`config.mk`:
```
export PLATFORM = ihp-sg13g2
export DESIGN_NAME = ide_host_master
export DESIGN_NICKNAME = d
export VERILOG_FILES = /design/src/rtl/ide_host_master.sv
export SDC_FILE = /design/constraint.sdc
export NUM_CORES = 1
export LEC_CHECK = 0
export BUFFER_PORTS_ARGS = -buffer_cell sg13g2_buf_2
export CAP_MARGIN = 40
export CORE_MARGIN = 24
export CORE_UTILIZATION = 25
export CTS_CLUSTER_SIZE = 4
export DETAILED_ROUTE_END_ITERATION = 10
export GPL_TIMING_DRIVEN = 0
export SLEW_MARGIN = 5
export SYNTH_ARGS = -nofsm -noshare
export SYNTH_HDL_FRONTEND = slang
export SYNTH_SLANG_ARGS = --single-unit
```
`constraint.sdc`:
```
create_clock -name clk -period 1.6 [get_ports clk]
set_clock_uncertainty 0.15 [all_clocks]
set_input_delay 0.08 -clock clk [delete_from_list [all_inputs] [get_ports clk]]
set_output_delay 0.08 -clock clk [all_outputs]
set_load 0.02 [all_outputs]
```
`src/rtl/ide_host_master.sv`:
```
// PIO register-access master for an ATA/IDE device: sequences chip select, strobe,
// IORDY wait and recovery for one 8/16-bit register read or write per request.
module ide_host_master #(
  parameter int T_SETUP   = 2,
  parameter int T_ACTIVE  = 4,
  parameter int T_RECOVER = 3,
  parameter int T_TIMEOUT = 16
) (
  input  logic        clk,
  input  logic        reset_,
  input  logic        req,
  input  logic        wr,
  input  logic        cs3,
  input  logic [2:0]  addr,
  input  logic [15:0] wdata,
  output logic        busy,
  output logic        done,
  output logic [15:0] rdata,
  output logic        timeout,
  output logic        intrq_s,
  output logic [2:0]  da,
  output logic        cs1fx_,
  output logic        cs3fx_,
  output logic        dior_,
  output logic        diow_,
  output logic        dmack_,
  output logic [15:0] dd_out,
  output logic        dd_oe,
  input  logic [15:0] dd_in,
  input  logic        iordy,
  input  logic        intrq
);

  localparam int T_MAX_SA = (T_SETUP > T_ACTIVE) ? T_SETUP : T_ACTIVE;
  localparam int T_MAX_RT = (T_RECOVER > T_TIMEOUT) ? T_RECOVER : T_TIMEOUT;
  localparam int T_MAX    = (T_MAX_SA > T_MAX_RT) ? T_MAX_SA : T_MAX_RT;
  localparam int CW       = $clog2(T_MAX + 1);

  localparam logic [CW-1:0] LOAD_SETUP   = CW'(T_SETUP - 1);
  localparam logic [CW-1:0] LOAD_ACTIVE  = CW'(T_ACTIVE - 1);
  localparam logic [CW-1:0] LOAD_RECOVER = CW'(T_RECOVER - 1);
  localparam logic [CW-1:0] LOAD_TIMEOUT = CW'(T_TIMEOUT - 1);

  typedef enum logic [2:0] {
    IDLE,
    SETUP,
    ACTIVE,
    WAIT_RDY,
    HOLD,
    RECOVER
  } state_t;

  state_t        state_reg, state_next;
  logic [CW-1:0] cnt_reg, cnt_next;
  logic          wr_reg, wr_next;
  logic          cs3_reg, cs3_next;
  logic [2:0]    da_reg, da_next;
  logic          cs1_n_reg, cs1_n_next;
  logic          cs3_n_reg, cs3_n_next;
  logic          dior_n_reg, dior_n_next;
  logic          diow_n_reg, diow_n_next;
  logic [15:0]   dd_out_reg, dd_out_next;
  logic          dd_oe_reg, dd_oe_next;
  logic          busy_reg, busy_next;
  logic          done_reg, done_next;
  logic          timeout_reg, timeout_next;
  logic [15:0]   rdata_reg, rdata_next;
  logic          iordy_meta_reg, iordy_s_reg;
  logic          intrq_meta_reg, intrq_s_reg;
  logic          go_hold;
  logic          cnt_zero;

  assign cnt_zero = (cnt_reg == '0);

  always_ff @(posedge clk or negedge reset_) begin
    if (!reset_) begin
      iordy_meta_reg <= 1'b0;
      iordy_s_reg    <= 1'b0;
      intrq_meta_reg <= 1'b0;
      intrq_s_reg    <= 1'b0;
    end else begin
      iordy_meta_reg <= iordy;
      iordy_s_reg    <= iordy_meta_reg;
      intrq_meta_reg <= intrq;
      intrq_s_reg    <= intrq_meta_reg;
    end
  end

  always_ff @(posedge clk or negedge reset_) begin
    if (!reset_) begin
      state_reg   <= IDLE;
      cnt_reg     <= '0;
      wr_reg      <= 1'b0;
      cs3_reg     <= 1'b0;
      da_reg      <= 3'd0;
      cs1_n_reg   <= 1'b1;
      cs3_n_reg   <= 1'b1;
      dior_n_reg  <= 1'b1;
      diow_n_reg  <= 1'b1;
      dd_out_reg  <= 16'h0000;
      dd_oe_reg   <= 1'b0;
      busy_reg    <= 1'b0;
      done_reg    <= 1'b0;
      timeout_reg <= 1'b0;
      rdata_reg   <= 16'h0000;
    end else begin
      state_reg   <= state_next;
      cnt_reg     <= cnt_next;
      wr_reg      <= wr_next;
      cs3_reg     <= cs3_next;
      da_reg      <= da_next;
      cs1_n_reg   <= cs1_n_next;
      cs3_n_reg   <= cs3_n_next;
      dior_n_reg  <= dior_n_next;
      diow_n_reg  <= diow_n_next;
      dd_out_reg  <= dd_out_next;
      dd_oe_reg   <= dd_oe_next;
      busy_reg    <= busy_next;
      done_reg    <= done_next;
      timeout_reg <= timeout_next;
      rdata_reg   <= rdata_next;
    end
  end

  always_comb begin
    state_next   = state_reg;
    cnt_next     = cnt_reg;
    wr_next      = wr_reg;
    cs3_next     = cs3_reg;
    da_next      = da_reg;
    cs1_n_next   = cs1_n_reg;
    cs3_n_next   = cs3_n_reg;
    dior_n_next  = dior_n_reg;
    diow_n_next  = diow_n_reg;
    dd_out_next  = dd_out_reg;
    dd_oe_next   = dd_oe_reg;
    busy_next    = busy_reg;
    done_next    = 1'b0;
    timeout_next = timeout_reg;
    rdata_next   = rdata_reg;
    go_hold      = 1'b0;

    case (state_reg)
      IDLE: begin
        if (req) begin
          wr_next      = wr;
          cs3_next     = cs3;
          da_next      = addr;
          cs1_n_next   = cs3;
          cs3_n_next   = ~cs3;
          if (wr) begin
            dd_out_next = wdata;
            dd_oe_next  = 1'b1;
          end
          busy_next    = 1'b1;
          timeout_next = 1'b0;
          cnt_next     = LOAD_SETUP;
          state_next   = SETUP;
        end
      end
      SETUP: begin
        if (cnt_zero) begin
          // Exactly one strobe goes low, chosen by the latched direction.
          dior_n_next = wr_reg;
          diow_n_next = ~wr_reg;
          cnt_next    = LOAD_ACTIVE;
          state_next  = ACTIVE;
        end else begin
          cnt_next = cnt_reg - CW'(1);
        end
      end
      ACTIVE: begin
        if (cnt_zero) begin
          if (iordy_s_reg) begin
            go_hold = 1'b1;
          end else begin
            cnt_next   = LOAD_TIMEOUT;
            state_next = WAIT_RDY;
          end
        end else begin
          cnt_next = cnt_reg - CW'(1);
        end
      end
      WAIT_RDY: begin
        if (iordy_s_reg) begin
          go_hold = 1'b1;
        end else if (cnt_zero) begin
          timeout_next = 1'b1;
          go_hold      = 1'b1;
        end else begin
          cnt_next = cnt_reg - CW'(1);
        end
      end
      HOLD: begin
        cs1_n_next = 1'b1;
        cs3_n_next = 1'b1;
        dd_oe_next = 1'b0;
        cnt_next   = LOAD_RECOVER;
        state_next = RECOVER;
      end
      RECOVER: begin
        if (cnt_zero) begin
          done_next  = 1'b1;
          busy_next  = 1'b0;
          state_next = IDLE;
        end else begin
          cnt_next = cnt_reg - CW'(1);
        end
      end
      default: begin
        state_next = IDLE;
      end
    endcase

    // Strobe release and read capture share one edge so the device data is still valid.
    if (go_hold) begin
      dior_n_next = 1'b1;
      diow_n_next = 1'b1;
      state_next  = HOLD;
      if (!wr_reg) begin
        rdata_next = (!cs3_reg && da_reg == 3'd0) ? dd_in : {8'h00, dd_in[7:0]};
      end
    end
  end

  assign busy    = busy_reg;
  assign done    = done_reg;
  assign rdata   = rdata_reg;
  assign timeout = timeout_reg;
  assign intrq_s = intrq_s_reg;
  assign da      = da_reg;
  assign cs1fx_  = cs1_n_reg;
  assign cs3fx_  = cs3_n_reg;
  assign dior_   = dior_n_reg;
  assign diow_   = diow_n_reg;
  assign dmack_  = 1'b1;
  assign dd_out  = dd_out_reg;
  assign dd_oe   = dd_oe_reg;

endmodule

```
`ihp-sg13g2_excerpts/config.mk`:
```
# From ihp-sg13g2/config.mk (excerpt)
# The design's config.mk overrides what is set with ?=.
export DONT_USE_CELLS += \
sg13g2_lgcp_1 \
sg13g2_sighold \
sg13g2_slgcp_1 \
sg13g2_dfrbp_2
export IO_PLACER_V ?= Metal2
export IO_PLACER_H ?= Metal3
export CORE_MARGIN ?= 17.5
export PLACE_DENSITY ?= 0.65
export MIN_ROUTING_LAYER    ?= Metal2
export MAX_ROUTING_LAYER    ?= Metal5
```
`ihp-sg13g2_excerpts/tech.lef`:
```
# From ihp-sg13g2/lef/sg13g2_tech.lef (excerpt)
LAYER Metal1
  TYPE ROUTING ;
  DIRECTION HORIZONTAL ;
  PITCH 0.42 ;
  WIDTH 0.16 ;
END Metal1
LAYER Metal2
  TYPE ROUTING ;
  DIRECTION VERTICAL ;
  PITCH 0.48 ;
  WIDTH 0.20 ;
END Metal2
LAYER Metal3
  TYPE ROUTING ;
  DIRECTION HORIZONTAL ;
  PITCH 0.42 ;
  WIDTH 0.20 ;
END Metal3
LAYER Metal4
  TYPE ROUTING ;
  DIRECTION VERTICAL ;
  PITCH 0.48 ;
  WIDTH 0.20 ;
END Metal4
LAYER Metal5
  TYPE ROUTING ;
  DIRECTION HORIZONTAL ;
  PITCH 0.42 ;
  WIDTH 0.20 ;
END Metal5
# From ihp-sg13g2/lef/sg13g2_stdcell.lef (excerpt)
SITE CoreSite
  CLASS CORE ;
  SIZE 0.48 BY 3.78 ;
END CoreSite
```
`ihp-sg13g2_excerpts/setRC.tcl`:
```
# From ihp-sg13g2/setRC.tcl (excerpt)
# Resistance in kohm and capacitance in pF, per um of wire. Final timing uses extracted values instead.
set_layer_rc -layer Metal2 -resistance 2.53519E-03 -capacitance 1.69121E-04
set_layer_rc -layer Metal3 -resistance 1.54329E-03 -capacitance 1.82832E-04
set_layer_rc -layer Metal4 -resistance 6.31424E-04 -capacitance 1.66454E-04
set_layer_rc -layer Metal5 -resistance 6.84051E-04 -capacitance 8.57431E-05
set_wire_rc -signal -resistance 2.07259E-03 -capacitance 1.73072E-04
set_wire_rc -clock -resistance 2.48603E-03 -capacitance 1.44812E-04
```
`ihp-sg13g2_excerpts/cells.lib`:
```
/* Excerpt of the cell library that the flow read, with its values unchanged. Cells: for some kinds
   of gate, the type with the most instances after synthesis of the first run. Some cells of the
   worst setup path after synthesis of the first run are included. Some of that path's arcs have
   their delay table, in full. Where several tables fit an arc's edges, the slowest sets its delay;
   tables that set no delay on this path are left out. Everything else is left out. */
/* ihp-sg13g2/lib/sg13g2_stdcell_typ_1p20V_25C.lib */
library (sg13g2_stdcell_typ_1p20V_25C) {
  delay_model : table_lookup;
  capacitive_load_unit (1,pf);
  leakage_power_unit : "1pW";
  time_unit : "1ns";
  voltage_unit : "1V";
  nom_temperature : 25;
  nom_voltage : 1.2;
  operating_conditions (sg13g2_stdcell_typ_1p20V_25C) {
    process : 1;
    temperature : 25;
    voltage : 1.2;
  }
  lu_table_template (TIMING_DELAY_7x7ds1) {
    variable_1 : input_net_transition;
    variable_2 : total_output_net_capacitance;
  }
  cell (sg13g2_buf_8) {
    area : 23.5872;
    pin (X) {
      direction : "output";
      function : "A";
      max_capacitance : 2.4;
      timing () {
        related_pin : "A";
        timing_sense : positive_unate;
        timing_type : combinational;
        cell_fall (TIMING_DELAY_7x7ds1) {
          index_1 ("0.0186, 0.0966, 0.174, 0.3294, 0.6408, 1.263, 2.5074");
          index_2 ("0.001, 0.1872, 0.312, 0.5184, 0.864, 1.44, 2.4");
          values ( \
            "0.0630408, 0.128584, 0.164302, 0.222447, 0.319423, 0.480942, 0.749679", \
            "0.100198, 0.166951, 0.202729, 0.260967, 0.357986, 0.519298, 0.787991", \
            "0.124937, 0.193854, 0.229647, 0.287936, 0.384826, 0.546217, 0.814808", \
            "0.160674, 0.234479, 0.270332, 0.328381, 0.425315, 0.58644, 0.855168", \
            "0.209615, 0.292884, 0.329405, 0.386781, 0.483137, 0.643491, 0.912004", \
            "0.270826, 0.368124, 0.405768, 0.465241, 0.5607, 0.720198, 0.98756", \
            "0.347584, 0.465706, 0.509064, 0.569767, 0.666411, 0.82741, 1.09411" \
          );
        }
      }
    }
    pin (A) {
      direction : "input";
      capacitance : 0.00856578;
      rise_capacitance : 0.00870885;
      fall_capacitance : 0.00842272;
    }
  }
  cell (sg13g2_dfrbpq_1) {
    area : 48.9888;
    cell_leakage_power : 510.516;
    pin (Q) {
      direction : "output";
      function : "IQ";
      max_capacitance : 0.3;
    }
    pin (CLK) {
      direction : "input";
      capacitance : 0.00276968;
      rise_capacitance : 0.00296935;
      fall_capacitance : 0.00253673;
    }
    pin (D) {
      direction : "input";
      capacitance : 0.00141962;
      rise_capacitance : 0.00140953;
      fall_capacitance : 0.00142972;
    }
    pin (RESET_B) {
      direction : "input";
      capacitance : 0.00508666;
      rise_capacitance : 0.00509659;
      fall_capacitance : 0.00507838;
    }
    ff (IQ,IQN) {
      clear : "RESET_B'";
      clocked_on : "CLK";
      next_state : "D";
    }
  }
  cell (sg13g2_inv_1) {
    area : 5.4432;
    cell_leakage_power : 63.0032;
    pin (Y) {
      direction : "output";
      function : "!(A)";
      max_capacitance : 0.3;
    }
    pin (A) {
      direction : "input";
      capacitance : 0.00286745;
      rise_capacitance : 0.0029192;
      fall_capacitance : 0.00281571;
    }
  }
  cell (sg13g2_mux2_1) {
    area : 18.144;
    cell_leakage_power : 246.339;
    pin (X) {
      direction : "output";
      function : "(!S*A0)+(S*A1)";
      max_capacitance : 0.3;
      timing () {
        related_pin : "S";
        timing_sense : negative_unate;
        timing_type : combinational;
        when : "(A0 * !A1)";
        cell_rise (TIMING_DELAY_7x7ds1) {
          index_1 ("0.0186, 0.0966, 0.174, 0.3294, 0.6408, 1.263, 2.5074");
          index_2 ("0.001, 0.0234, 0.039, 0.0648, 0.108, 0.18, 0.3");
          values ( \
            "0.115562, 0.184804, 0.228487, 0.300162, 0.420002, 0.619189, 0.950864", \
            "0.148863, 0.218209, 0.261906, 0.333675, 0.453421, 0.652689, 0.984593", \
            "0.169573, 0.238893, 0.282511, 0.354227, 0.473924, 0.673092, 1.00505", \
            "0.198968, 0.268352, 0.312032, 0.383808, 0.503451, 0.702602, 1.03451", \
            "0.239616, 0.309238, 0.352924, 0.424786, 0.544443, 0.743686, 1.07545", \
            "0.291374, 0.361519, 0.405289, 0.477068, 0.596893, 0.796155, 1.12786", \
            "0.354329, 0.426147, 0.46997, 0.541779, 0.661602, 0.861093, 1.19323" \
          );
        }
      }
    }
    pin (A0) {
      direction : "input";
      capacitance : 0.00278055;
      rise_capacitance : 0.00282301;
      fall_capacitance : 0.00273808;
    }
    pin (A1) {
      direction : "input";
      capacitance : 0.00288461;
      rise_capacitance : 0.0029269;
      fall_capacitance : 0.00284232;
    }
    pin (S) {
      direction : "input";
      capacitance : 0.00505031;
      rise_capacitance : 0.00509659;
      fall_capacitance : 0.00500403;
    }
  }
  cell (sg13g2_nand2_1) {
    area : 7.2576;
    cell_leakage_power : 81.2456;
    pin (Y) {
      direction : "output";
      function : "!(A*B)";
      max_capacitance : 0.3;
    }
    pin (A) {
      direction : "input";
      capacitance : 0.00288593;
      rise_capacitance : 0.00292764;
      fall_capacitance : 0.00284422;
    }
    pin (B) {
      direction : "input";
      capacitance : 0.00297812;
      rise_capacitance : 0.00309603;
      fall_capacitance : 0.0028602;
    }
  }
  cell (sg13g2_o21ai_1) {
    area : 9.072;
    cell_leakage_power : 126.64;
    pin (Y) {
      direction : "output";
      function : "!((A1+A2)*B1)";
      max_capacitance : 0.3;
    }
    pin (A1) {
      direction : "input";
      capacitance : 0.00337155;
      rise_capacitance : 0.00346418;
      fall_capacitance : 0.00327892;
    }
    pin (A2) {
      direction : "input";
      capacitance : 0.0033406;
      rise_capacitance : 0.00352754;
      fall_capacitance : 0.00315366;
    }
    pin (B1) {
      direction : "input";
      capacitance : 0.00320963;
      rise_capacitance : 0.00329962;
      fall_capacitance : 0.00311964;
    }
  }
}
```
# After elaboration in Yosys (flattened, before gate mapping)
# Cells that the tools add are included.
# Widths: inputs -> output; s select.
dict set report totals {
  register_bits 57
  inputBits 42
}
dict set report op_classes {
  addsub 1
  n_eq_ne 17
  mux 41
  bitwise_logic 2
  n_reduce_logical 21
}
# cell count
set ops {}
lappend ops {{$mux 5} 6}
lappend ops {{$pmux 5 s6} 1}
lappend ops {{$mux 1} 20}
lappend ops {{$mux 3} 6}
lappend ops {{$ne 3x3->1 const B} 6}
lappend ops {{$pmux 3 s6} 1}
lappend ops {{$mux 16} 1}
lappend ops {{$ne 2x2->1 const B} 6}
lappend ops {{$pmux 1 s2} 6}
lappend ops {{$reduce_bool 2->1} 5}
lappend ops {{$reduce_and 3->1} 3}
lappend ops {{$reduce_and 2->1} 4}
lappend ops {{$reduce_and 4->1} 2}
lappend ops {{$eq 3x2->1 const B} 2}
lappend ops {{$eq 3x3->1 const B} 2}
lappend ops {{$logic_not 3->1} 2}
lappend ops {{$reduce_and 6->1} 1}
lappend ops {{$reduce_bool 6->1} 1}
lappend ops {{$logic_not 5->1} 1}
lappend ops {{$sub 5x1->5 const B} 1}
lappend ops {{$eq 3x1->1 const B} 1}
lappend ops {{$not 1->1} 2}
lappend ops {{$logic_and 1x1->1} 1}
lappend ops {{$logic_not 1->1} 1}

# Logic depth before layout (Yosys ltp)
# Gate-level depths: netlist of the first run.
dict set report logic_depth {
  word_depth 6
  ltp_mapped 7
  depth_no_buf 5
}

# Worst setup path after synthesis of the first run
# No wires, ideal clock.
dict set report synth_timing {
  kind {reg-to-reg}
  start {register state_reg[0]}
  end {register dd_out_reg[0], in the netlist dd_out[0]}
  setup_ps 119
  arrival_time_ps 926
  slack_ps 406
  path_stages_with_launch 8
  n_path_buf 3
  synth_period_minus_slack_ps 1194
  path_cell_list {dfrbpq_1 nor2_2 and3_1 buf_4 nand2_1 buf_4 buf_8 mux2_1}
}
dict set report synth_via {
  elab_chain_len 2
}
# element line
set synth_lines {}
lappend synth_lines {{from (decl)} 53} ;# state_t state_reg, state_next;
lappend synth_lines {{from (signal assigned)} 107} ;# state_reg <= state_next;
lappend synth_lines {{$logic_not 3->1} 143} ;# case (state_reg)
lappend synth_lines {{$reduce_and 3->1 (no line)} n/a}
lappend synth_lines {{to (signal assigned)} 116} ;# dd_out_reg <= dd_out_next;
lappend synth_lines {{to (decl)} 62} ;# logic [15:0] dd_out_reg, dd_out_next;
# No other way between the ends.
# A chain may end at the register's enable or synchronous reset.

# Worst setup path in the final report of the first run
dict set report layout_timing {
  start {register state_reg[0]}
  end {register dd_out_reg[2], in the netlist dd_out[2]}
}
# The elaborated chain is that of the path after synthesis.

# Use of the excerpt's cells after synthesis of the first run
# cell count total_area_um2
set synth_cell_usage {}
lappend synth_cell_usage {dfrbpq_1 57 2792.4}
lappend synth_cell_usage {mux2_1 30 544.3}
lappend synth_cell_usage {inv_1 24 130.6}
lappend synth_cell_usage {o21ai_1 16 145.2}
lappend synth_cell_usage {nand2_1 12 87.1}
lappend synth_cell_usage {buf_8 2 47.2}
lappend synth_cell_usage {{other types (24)} 68 711.1}
lappend synth_cell_usage {{all cells} 209 4457.9}

# Worst setup path after synthesis of the first run, arc by arc
# No wires, ideal clock.
dict set report synth_launch {
  kind {reg-to-reg}
  launch_clock_arrival_ns 0.0000
}
# cell arc edges input_slew_ns load_pF arc_delay_ns out_arrival_ns
set synth_arcs {}
lappend synth_arcs {dfrbpq_1 CLK->Q rise->fall 0.0000 0.0197 0.1910 0.1910}
lappend synth_arcs {nor2_2 A->Y fall->rise 0.0680 0.0182 0.1090 0.3000}
lappend synth_arcs {and3_1 C->X rise->rise 0.0964 0.0039 0.1416 0.4417}
lappend synth_arcs {buf_4 A->X rise->rise 0.0369 0.0361 0.1094 0.5511}
lappend synth_arcs {nand2_1 B->Y rise->fall 0.0530 0.0036 0.0571 0.6082}
lappend synth_arcs {buf_4 A->X fall->fall 0.0361 0.0434 0.1004 0.7086}
lappend synth_arcs {buf_8 A->X fall->fall 0.0477 0.0482 0.0936 0.8022}
lappend synth_arcs {mux2_1 S->X fall->rise 0.0342 0.0014 0.1235 0.9257}
dict set report synth_path_end {
  arrival_time_ns 0.9257
  required_ns 1.3312
  slack_ns 0.4056
}

==> flow_summary.toml, run 1 <==
[final_layout]
final_util_pct = 38.1
drive_gt1_share_pct = 32.3
syn_to_final_growth_pct = 46.4
fin_cells = 381
fin_nets = 418
seq_area_sq_um = 2790
nFillCells = 1070
antenna_cells = 0
multiInputGateArea_sq_um = 1410

[floorplanning]
n_tap_cell = 0
die-area_sq_um = 33000
core_area_sq_um = 17100
rows = 34
die_h_microns = 182
io_pins = 87
die_x_microns = 182
start_util_pct = 26.0

[synthesis]
yosys_warnings = 1
synth_compound_area_share_pct = 8.02
synth_top_area_cell = "dfrbpq_1"
syn_avg_cell_area_sq_um = 21.3
muxShareOfSynthArea_pct = 12.2
synth_area_sq_um = 4460
synth_fp_nets = 251
yosys.area_share.simple_pct = 11.5
ys.flop_type = "dfrbpq_1"
synth_comb_area_leader = "multiplexers"
synth_top_area_share_pct = 62.6
synth_xor_area_share_pct = 0
yosysMostFrequentCell = "dfrbpq_1"
synth_common_cells = "dfrbpq_1, mux2_1, inv_1"
synth_seq_area_share_pct = 62.6
yosys-top-cells-area = "dfrbpq_1, mux2_1, o21ai_1"
synth_cell_types = 30
synth_cells = 209
yosys_register_bits = 57

[setup_path]
startpoint = "state_reg[0]$_DFFE_PN0P_"
worstPathArrival_ns = 1.53
crit_family = "buffers and inverters"
path_buf_inv = 5
reg2reg_slack_ns = 0.13
rr_endpoint = "dd_out[2]$_DFFE_PN0P_"
path_common_cell = "buf_4"
critPathSlowestCell = "dfrbpq_1"
rr_startpoint = "state_reg[0]$_DFFE_PN0P_"
required_ns = 1.66
crit_chain = "nor2_2, and3_1, buf_4, buf_4, nand2_1, buf_4, buf_8, buf_2, mux2_1"
end_kind = "flop"
crit_type = "flop to flop"
cp.depth = 9
cp_max_fo = 8
slowest_delay_ns = 0.22
cp-start-kind = "flop"
cp-endpoint = "dd_out[2]$_DFFE_PN0P_"
reg2reg_depth = 9

[global_route]
grt_pass1_wl_microns = 16300
grt_pass1_vias = 2234
gr-usage-metal4_pct = 0
antenna_found_initial = 0
track_usage_pct = 4.48
metal2_usage_pct = 10.9
grt_start_max_net_pins = 17
grt_remaining_overflow = 0
grt_util_metal3_pct = 7.40
busiest_layer = "Metal2"

[sta]
finalSetupTns_ns = 0
drv_slew = 0
post-route-period-util_pct = 92.1
hold_viol = 0
worst_slew_pin_slew_ns = 0.251
setup_viol = 0
max_freq_mhz = 679
drv_fanout = 1
slew_headroom_pct = 90.0
final.min_clock_period_ns = 1.47
fin_hold_ws_ns = 0.0444

[power_and_ir_drop]
power.density_nw_per_um2 = 889
leakagePower_nw = 714
peakVddDrop_uv = 8710

[min_path]
hp-class = "flop to flop"

[detailed_routing]
drtIter0Drc = 124
ant_nets = 0
wl_metal2_microns = 5810
dr_wl_metal4_microns = 44
drc = 0
wl_per_cell_microns = 27.9
drtPass1Iterations = 4
num_vias = 2014
vias_per_cell = 5.29
wirelength_microns = 10600
route.metal3.wl_microns = 4770

[flow_run]
drv_cap = 0

[place]
place_congestion = 0.560
place_inst = 309
dp_hpwl_microns = 7960
port_buffers = 85

[clock_tree]
cts_root_buffer = "buf_4"
clock_sinks = 57
cts_made_buffers = 17
clk_pin_slew_ns = 0.03
tritoncts = "built"
clock_latency_ns = 0.32
cts_buffer_depth = 2
htree_levels = 4

[run_status]
status = "finished, violations left"
violations = "fanout limit"
## metal layers
metal	vias up	part of all wire, %
Metal5	-	0
Metal2	907	55
Metal4	0	0.41
Metal3	9	45
Metal1	1098	-
## metrics by stage
stage	instance area [sq um]	total power [mW]	setup slack, ns
global placement	5230	4.49	0.244
floorplan	4460	3.88	0.406
CTS	6510	5.86	0.0484
global route	6530	6.13	-0.000546
detailed placement	5340	4.55	-0.173
finish	6530	5.80	0.127
## worst register-to-register path: stages (launching register included)
cell and delay, ns:
dfrbpq_1 0.22, nor2_2 0.08, and3_1 0.14, buf_4 0.09, buf_4 0.12, nand2_1 0.07, buf_4 0.12, buf_8 0.09
buf_2 0.13, mux2_1 0.16
## placed cells by master, fill, tap and decap left out, drive strengths merged, types with 5 or more instances in the layout
cell and count:
nand2 14, inv 31, a21oi 9, mux2 30, dfrbpq 57, a221oi 5, dlygate4sd3 43, nor3 5
nor2 12, o21ai 16, and2 5, buf 131
## power by group
| part | internal [mW] | switching [mW] |
|---|---|---|
| Clock | 0.763 | 0.421 |
| Sequential | 2.75 | 0.236 |
| Combinational | 0.773 | 0.861 |
| Total | 4.28 | 1.52 |
## what timing repair did
action	in CTS	in global routing
endpoints found under the hold margin	46	0
endpoints found under the setup margin	16	16
setup buffers	3	2
pin swaps	2	2
gates resized for setup	4	2
hold buffers	43	0
## layout make-up
type / instances / share of cell area [%]
sequential: 57 / 42.8
timing repair buffer: 148 / 25.1
multi-input combinational: 118 / 21.7
clock buffer: 17 / 6.00
inverter: 24 / 2.03
buffer: 9 / 1.75
clock inverter: 7 / 0.584
tie: 1 / 0.111
## worst min-delay path by stage
stage,from,end,slack [ns],cells past startpoint
floorplan,intrq,intrq_meta_reg$_DFF_PN0_,-0.04,0
global placement,iordy,iordy_meta_reg$_DFF_PN0_,0.02,1
detailed placement,iordy,iordy_meta_reg$_DFF_PN0_,0.02,1
CTS,intrq_meta_reg$_DFF_PN0_,intrq_s$_DFF_PN0_,0.05,0
global route,intrq,intrq_meta_reg$_DFF_PN0_,0.03,2
finish,intrq_meta_reg$_DFF_PN0_,intrq_s$_DFF_PN0_,0.04,0
## cells by family after synthesis
| kind of cell | after synthesis |
|---|---|
| compound gates | 35 |
| buf+inv | 33 |
| flops | 57 |
| mux | 30 |
| other cells | 1 |
| simple gates | 53 |
Power figures use the tool's default switching activity.
==> run 2: changes to the inputs <==
--- a/config.mk
+++ b/config.mk
@@ -12,6 +12,8 @@
 export CTS_CLUSTER_SIZE = 4
 export DETAILED_ROUTE_END_ITERATION = 10
 export GPL_TIMING_DRIVEN = 0
+export REMOVE_ABC_BUFFERS = 1
+export SETUP_SLACK_MARGIN = 0.2
 export SLEW_MARGIN = 5
 export SYNTH_ARGS = -nofsm -noshare
 export SYNTH_HDL_FRONTEND = slang
==> flow_summary.toml, run 2 (synthesized netlist as in run 1, its figures left out) <==
[run_status]
status = "finished, violations left"
violations = "hold timing, fanout limit"

[power_and_ir_drop]
leakagePower_nw = 713
peakVddDrop_uv = 8220
p_total_mw = 5.88
power.density_nw_per_um2 = 889

[detailed_routing]
route.metal3.wl_microns = 4590
num_vias = 2027
ant_nets = 0
drc = 0
drtPass1Iterations = 4
wl_per_cell_microns = 27.9
wl_metal2_microns = 5980
vias_per_cell = 5.32
drtIter0Drc = 94
dr_wl_metal4_microns = 59
wirelength_microns = 10600

[setup_path]
critPathSlowestCell = "nor4_2"
crit_type = "flop to flop"
crit_chain = "nor3_2, a22oi_1, nor4_2, buf_8, buf_8, buf_16, mux2_1"
cp-start-kind = "flop"
path_common_cell = "buf_8"
cp_max_fo = 7
required_ns = 1.66
reg2reg_depth = 7
slowest_delay_ns = 0.24
reg2reg_slack_ns = 0.19
rr_startpoint = "cnt_reg[0]$_DFFE_PN0P_"
crit_family = "simple AND/OR/NAND/NOR gates"
worstPathArrival_ns = 1.47
rr_endpoint = "rdata[4]$_DFFE_PN0P_"
end_kind = "flop"
path_buf_inv = 3

[place]
place_congestion = 0.551
port_buffers = 85
pre_cts_slack_ns = -0.334
place_area_sq_um = 5250
dp_hpwl_microns = 8000

[global_route]
grt_pass1_vias = 2228
antenna_found_initial = 0
grt_start_max_net_pins = 17
grt_pass1_wl_microns = 16200
track_usage_pct = 4.49
grt_remaining_overflow = 0

[sta]
post-route-period-util_pct = 88.1
finalSetupTns_ns = 0
drv_slew = 0
fin_hold_ws_ns = -0.00122
hold_viol = 2
final.min_clock_period_ns = 1.41
max_freq_mhz = 710
worst_slew_pin_slew_ns = 0.244
slew_headroom_pct = 90.3
drv_fanout = 1
setup_viol = 0
setup_ws_ns = 0.191
rsz0062_at_grt = "true"

[flow_run]
drv_cap = 0

[min_path]
hp-class = "input pin to asynchronous set/reset pin"

[final_layout]
antenna_cells = 0
finalInstanceArea_sq_um = 6610
drive_gt1_share_pct = 34.4
syn_to_final_growth_pct = 48.4
fin_nets = 418
final_common_cell = "buf_2"
layout_common_cells = "buf_2, dfrbpq_1, dlygate4sd3_1, inv_1, mux2_1"

[clock_tree]
htree_levels = 4
tritoncts = "built"
cts_root_buffer = "buf_4"
clock_latency_ns = 0.33
clk_pin_slew_ns = 0.03
clock_sinks = 57
cts_made_buffers = 17
cts_buffer_depth = 2

[floorplanning]
die_h_microns = 182
start_util_pct = 26.0
die_x_microns = 182
rows = 34
n_tap_cell = 0
core_area_sq_um = 17100
io_pins = 87
die-area_sq_um = 33000
## run 2: changes by cell type in the layout (fill, tap and decap cells not counted), sizes merged
| cell | previous run | this run |
|---|---|---|
| buf | 131 | 133 |
| dlygate4sd3 | 43 | 41 |
## run 2: what timing repair did
item,4_1_cts,5_1_grt
setup buffers,9,4
gates resized for setup,23,8
endpoints found under the hold margin,44,0
pin swaps,4,6
hold buffers,41,0
setup endpoints to repair,45,33
## run 2: power by group
group	internal [mW]	switching (mW)	total, mW
Sequential	2.75	0.219	2.97
Combinational	0.829	0.895	1.72
Clock	0.764	0.422	1.19
Total	4.35	1.54	5.88
## run 2: routing by layer
metal   GRT usage, %  part of all wire, %  up-vias
Metal1             -                    -     1095
Metal2          11.3                   56      912
Metal3          7.12                   43       20
Metal4             0                 0.55        0
Metal5             0                    0        -
## run 2: worst max-delay path by stage
stage	startpoint	to	slack (ns)	cells after the start
floorplan	state_reg[0]$_DFFE_PN0P_	dd_out[0]$_DFFE_PN0P_	0.04	4
global placement	state_reg[2]$_DFFE_PN0P_	dd_out[12]$_DFFE_PN0P_	-0.37	4
detailed placement	state_reg[2]$_DFFE_PN0P_	rdata[9]$_DFFE_PN0P_	-0.33	8
CTS	state_reg[0]$_DFFE_PN0P_	rdata[9]$_DFFE_PN0P_	0.20	7
global route	cnt_reg[0]$_DFFE_PN0P_	rdata[9]$_DFFE_PN0P_	0.10	6
finish	cnt_reg[0]$_DFFE_PN0P_	rdata[4]$_DFFE_PN0P_	0.19	7
## run 2: cell type report
class                      instances  area [sq um]
inverter                          24           136
timing repair buffer             157          1820
clock buffer                      17           392
multi-input combinational        118          1420
clock inverter                     7          38.1
fill                            1052         10500
tie                                1          7.26
sequential                        57          2800
## run 2: through the flow
stage,instances,util [%]
2_1_floorplan,200,-
3_3_place_gp,285,29.8
3_5_place_dp,303,30.6
4_1_cts,377,38.0
5_1_grt,381,38.6
6_report,381,38.6
==> run 3: changes to the inputs <==
--- a/config.mk
+++ b/config.mk
@@ -7,6 +7,7 @@
 export LEC_CHECK = 0
 export BUFFER_PORTS_ARGS = -buffer_cell sg13g2_buf_2
 export CAP_MARGIN = 40
+export CORE_ASPECT_RATIO = 0.9
 export CORE_MARGIN = 24
 export CORE_UTILIZATION = 25
 export CTS_CLUSTER_SIZE = 4
==> flow_summary.toml, run 3 (synthesized netlist as in run 1, its figures left out) <==
[clock_tree]
cts_made_buffers = 17
clock_sinks = 57
htree_levels = 4
cts_root_buffer = "buf_8"
clock_latency_ns = 0.29
tritoncts = "built"
cts_buffer_depth = 2
clk_pin_slew_ns = 0.03

[detailed_routing]
wl_per_cell_microns = 28.2
wl_metal2_microns = 6220
drc = 0
route.metal3.wl_microns = 4680
wirelength_microns = 11000
vias_per_cell = 5.35
dr_wl_metal4_microns = 81
drtPass1Iterations = 4
drtIter0Drc = 35
ant_nets = 0
num_vias = 2083

[floorplanning]
die-area_sq_um = 33000
die_x_microns = 189
rows = 32
n_tap_cell = 0
io_pins = 87
core_area_sq_um = 17000
start_util_pct = 26.2
die_h_microns = 175

[global_route]
grt_remaining_overflow = 0
grt_pass1_wl_microns = 16100
antenna_found_initial = 0
grt_start_max_net_pins = 17
track_usage_pct = 4.46
grt_pass1_vias = 2241

[setup_path]
reg2reg_depth = 7
cp_max_fo = 6
crit_type = "flop to flop"
end_kind = "flop"
crit_chain = "nor3_2, a22oi_1, nor4_2, buf_1, buf_1, buf_2, mux2_1"
startpoint = "cnt_reg[0]$_DFFE_PN0P_"
worstPathArrival_ns = 1.43
cp-endpoint = "rdata[1]$_DFFE_PN0P_"
slowest_delay_ns = 0.22
rr_startpoint = "cnt_reg[0]$_DFFE_PN0P_"
rr_endpoint = "rdata[1]$_DFFE_PN0P_"
required_ns = 1.62
path_common_cell = "buf_1"
reg2reg_slack_ns = 0.19
cp-start-kind = "flop"
critPathSlowestCell = "nor4_2"

[sta]
drv_slew = 0
post-route-period-util_pct = 88.0
slew_headroom_pct = 89.6
rsz0062_at_grt = "true"
worst_slew_pin_slew_ns = 0.261
max_freq_mhz = 710
hold_viol = 0
final.min_clock_period_ns = 1.41
drv_fanout = 1
fin_hold_ws_ns = 0.0415
setup_viol = 0

[run_status]
violations = "fanout limit"
status = "finished, violations left"

[power_and_ir_drop]
leakagePower_nw = 689
peakVddDrop_uv = 11700
power.density_nw_per_um2 = 965

[final_layout]
final_common_cell = "buf_2"
syn_to_final_growth_pct = 57.5
drive_gt1_share_pct = 34.4
antenna_cells = 0
fin_nets = 426
layout_common_cells = "buf_2, dfrbpq_1, dlygate4sd3_1, inv_1, mux2_1"
final_util_pct = 41.3

[flow_run]
drv_cap = 0

[place]
port_buffers = 85
place_congestion = 0.552
dp_hpwl_microns = 8000

[min_path]
hp-class = "flop to flop"
run 3: changes by cell type in the layout (fill, tap and decap cells not counted), moves of 3 or more:
cell / delta
buf_2: +3
buf_1: +5
buf_8: -13
buf_4: -3
buf_16: +15
run 3: worst max-delay path, delay by kind of cell (launching register included):
kind,cells,cell delay [ns]
multiplexers,1,0.15
buffers and inverters,3,0.25
flip-flops,1,0.20
AO/OA/AOI/OAI,1,0.18
AND/OR/NAND/NOR,2,0.36
run 3: worst min-delay path by stage:
stage | startpoint | end | slack [ns] | cells past startpoint
3_5_place_dp | iordy | iordy_meta_reg$_DFF_PN0_ | 0.02 | 1
2_1_floorplan | intrq | intrq_meta_reg$_DFF_PN0_ | -0.04 | 0
6_report | iordy_meta_reg$_DFF_PN0_ | iordy_s_reg$_DFF_PN0_ | 0.04 | 0
5_1_grt | iordy_meta_reg$_DFF_PN0_ | iordy_s_reg$_DFF_PN0_ | 0.04 | 0
3_3_place_gp | iordy | iordy_meta_reg$_DFF_PN0_ | 0.02 | 1
4_1_cts | iordy_meta_reg$_DFF_PN0_ | iordy_s_reg$_DFF_PN0_ | 0.04 | 0
run 3: timing repair:
action	CTS	global route
hold buffers	42	0
setup buffers	9	10
pin swaps	5	5
hold endpoints to repair	45	0
resized for setup	19	17
endpoints found under the setup margin	43	39
run 3: report_power, final:
group,switching (mW),internal [mW]
Clock,0.545,1.50
Sequential,0.220,2.76
Combinational,0.914,0.837
Total,1.68,5.10
run 3: per-stage QoR:
step                cell area [sq um]  TNS [ns]  setup WS, ns  power, mW  std cells
CTS                              6870         0         0.199       6.73        379
finish                           7020         0         0.192       6.78        389
floorplan                        4340         0        0.0397       3.85        200
detailed placement               5250     -8.39        -0.366       4.52        304
global route                     7020         0         0.130       7.09        389
global placement                 5110     -9.42        -0.407       4.45        285
run 3: metal layers:
layer	share of wire (%)	global-route usage, %
Metal4	0.74	0
Metal3	43	7.07
Metal2	57	11.2
Metal5	0	0
run 3: layout make-up:
| class | instances | area (sq um) |
|---|---|---|
| sequential | 57 | 2800 |
| timing repair buffer | 165 | 1870 |
| clock inverter | 7 | 38.1 |
| fill | 1020 | 9990 |
| multi-input combinational | 118 | 1420 |
| inverter | 24 | 136 |
| tie | 1 | 7.26 |
| clock buffer | 17 | 749 |
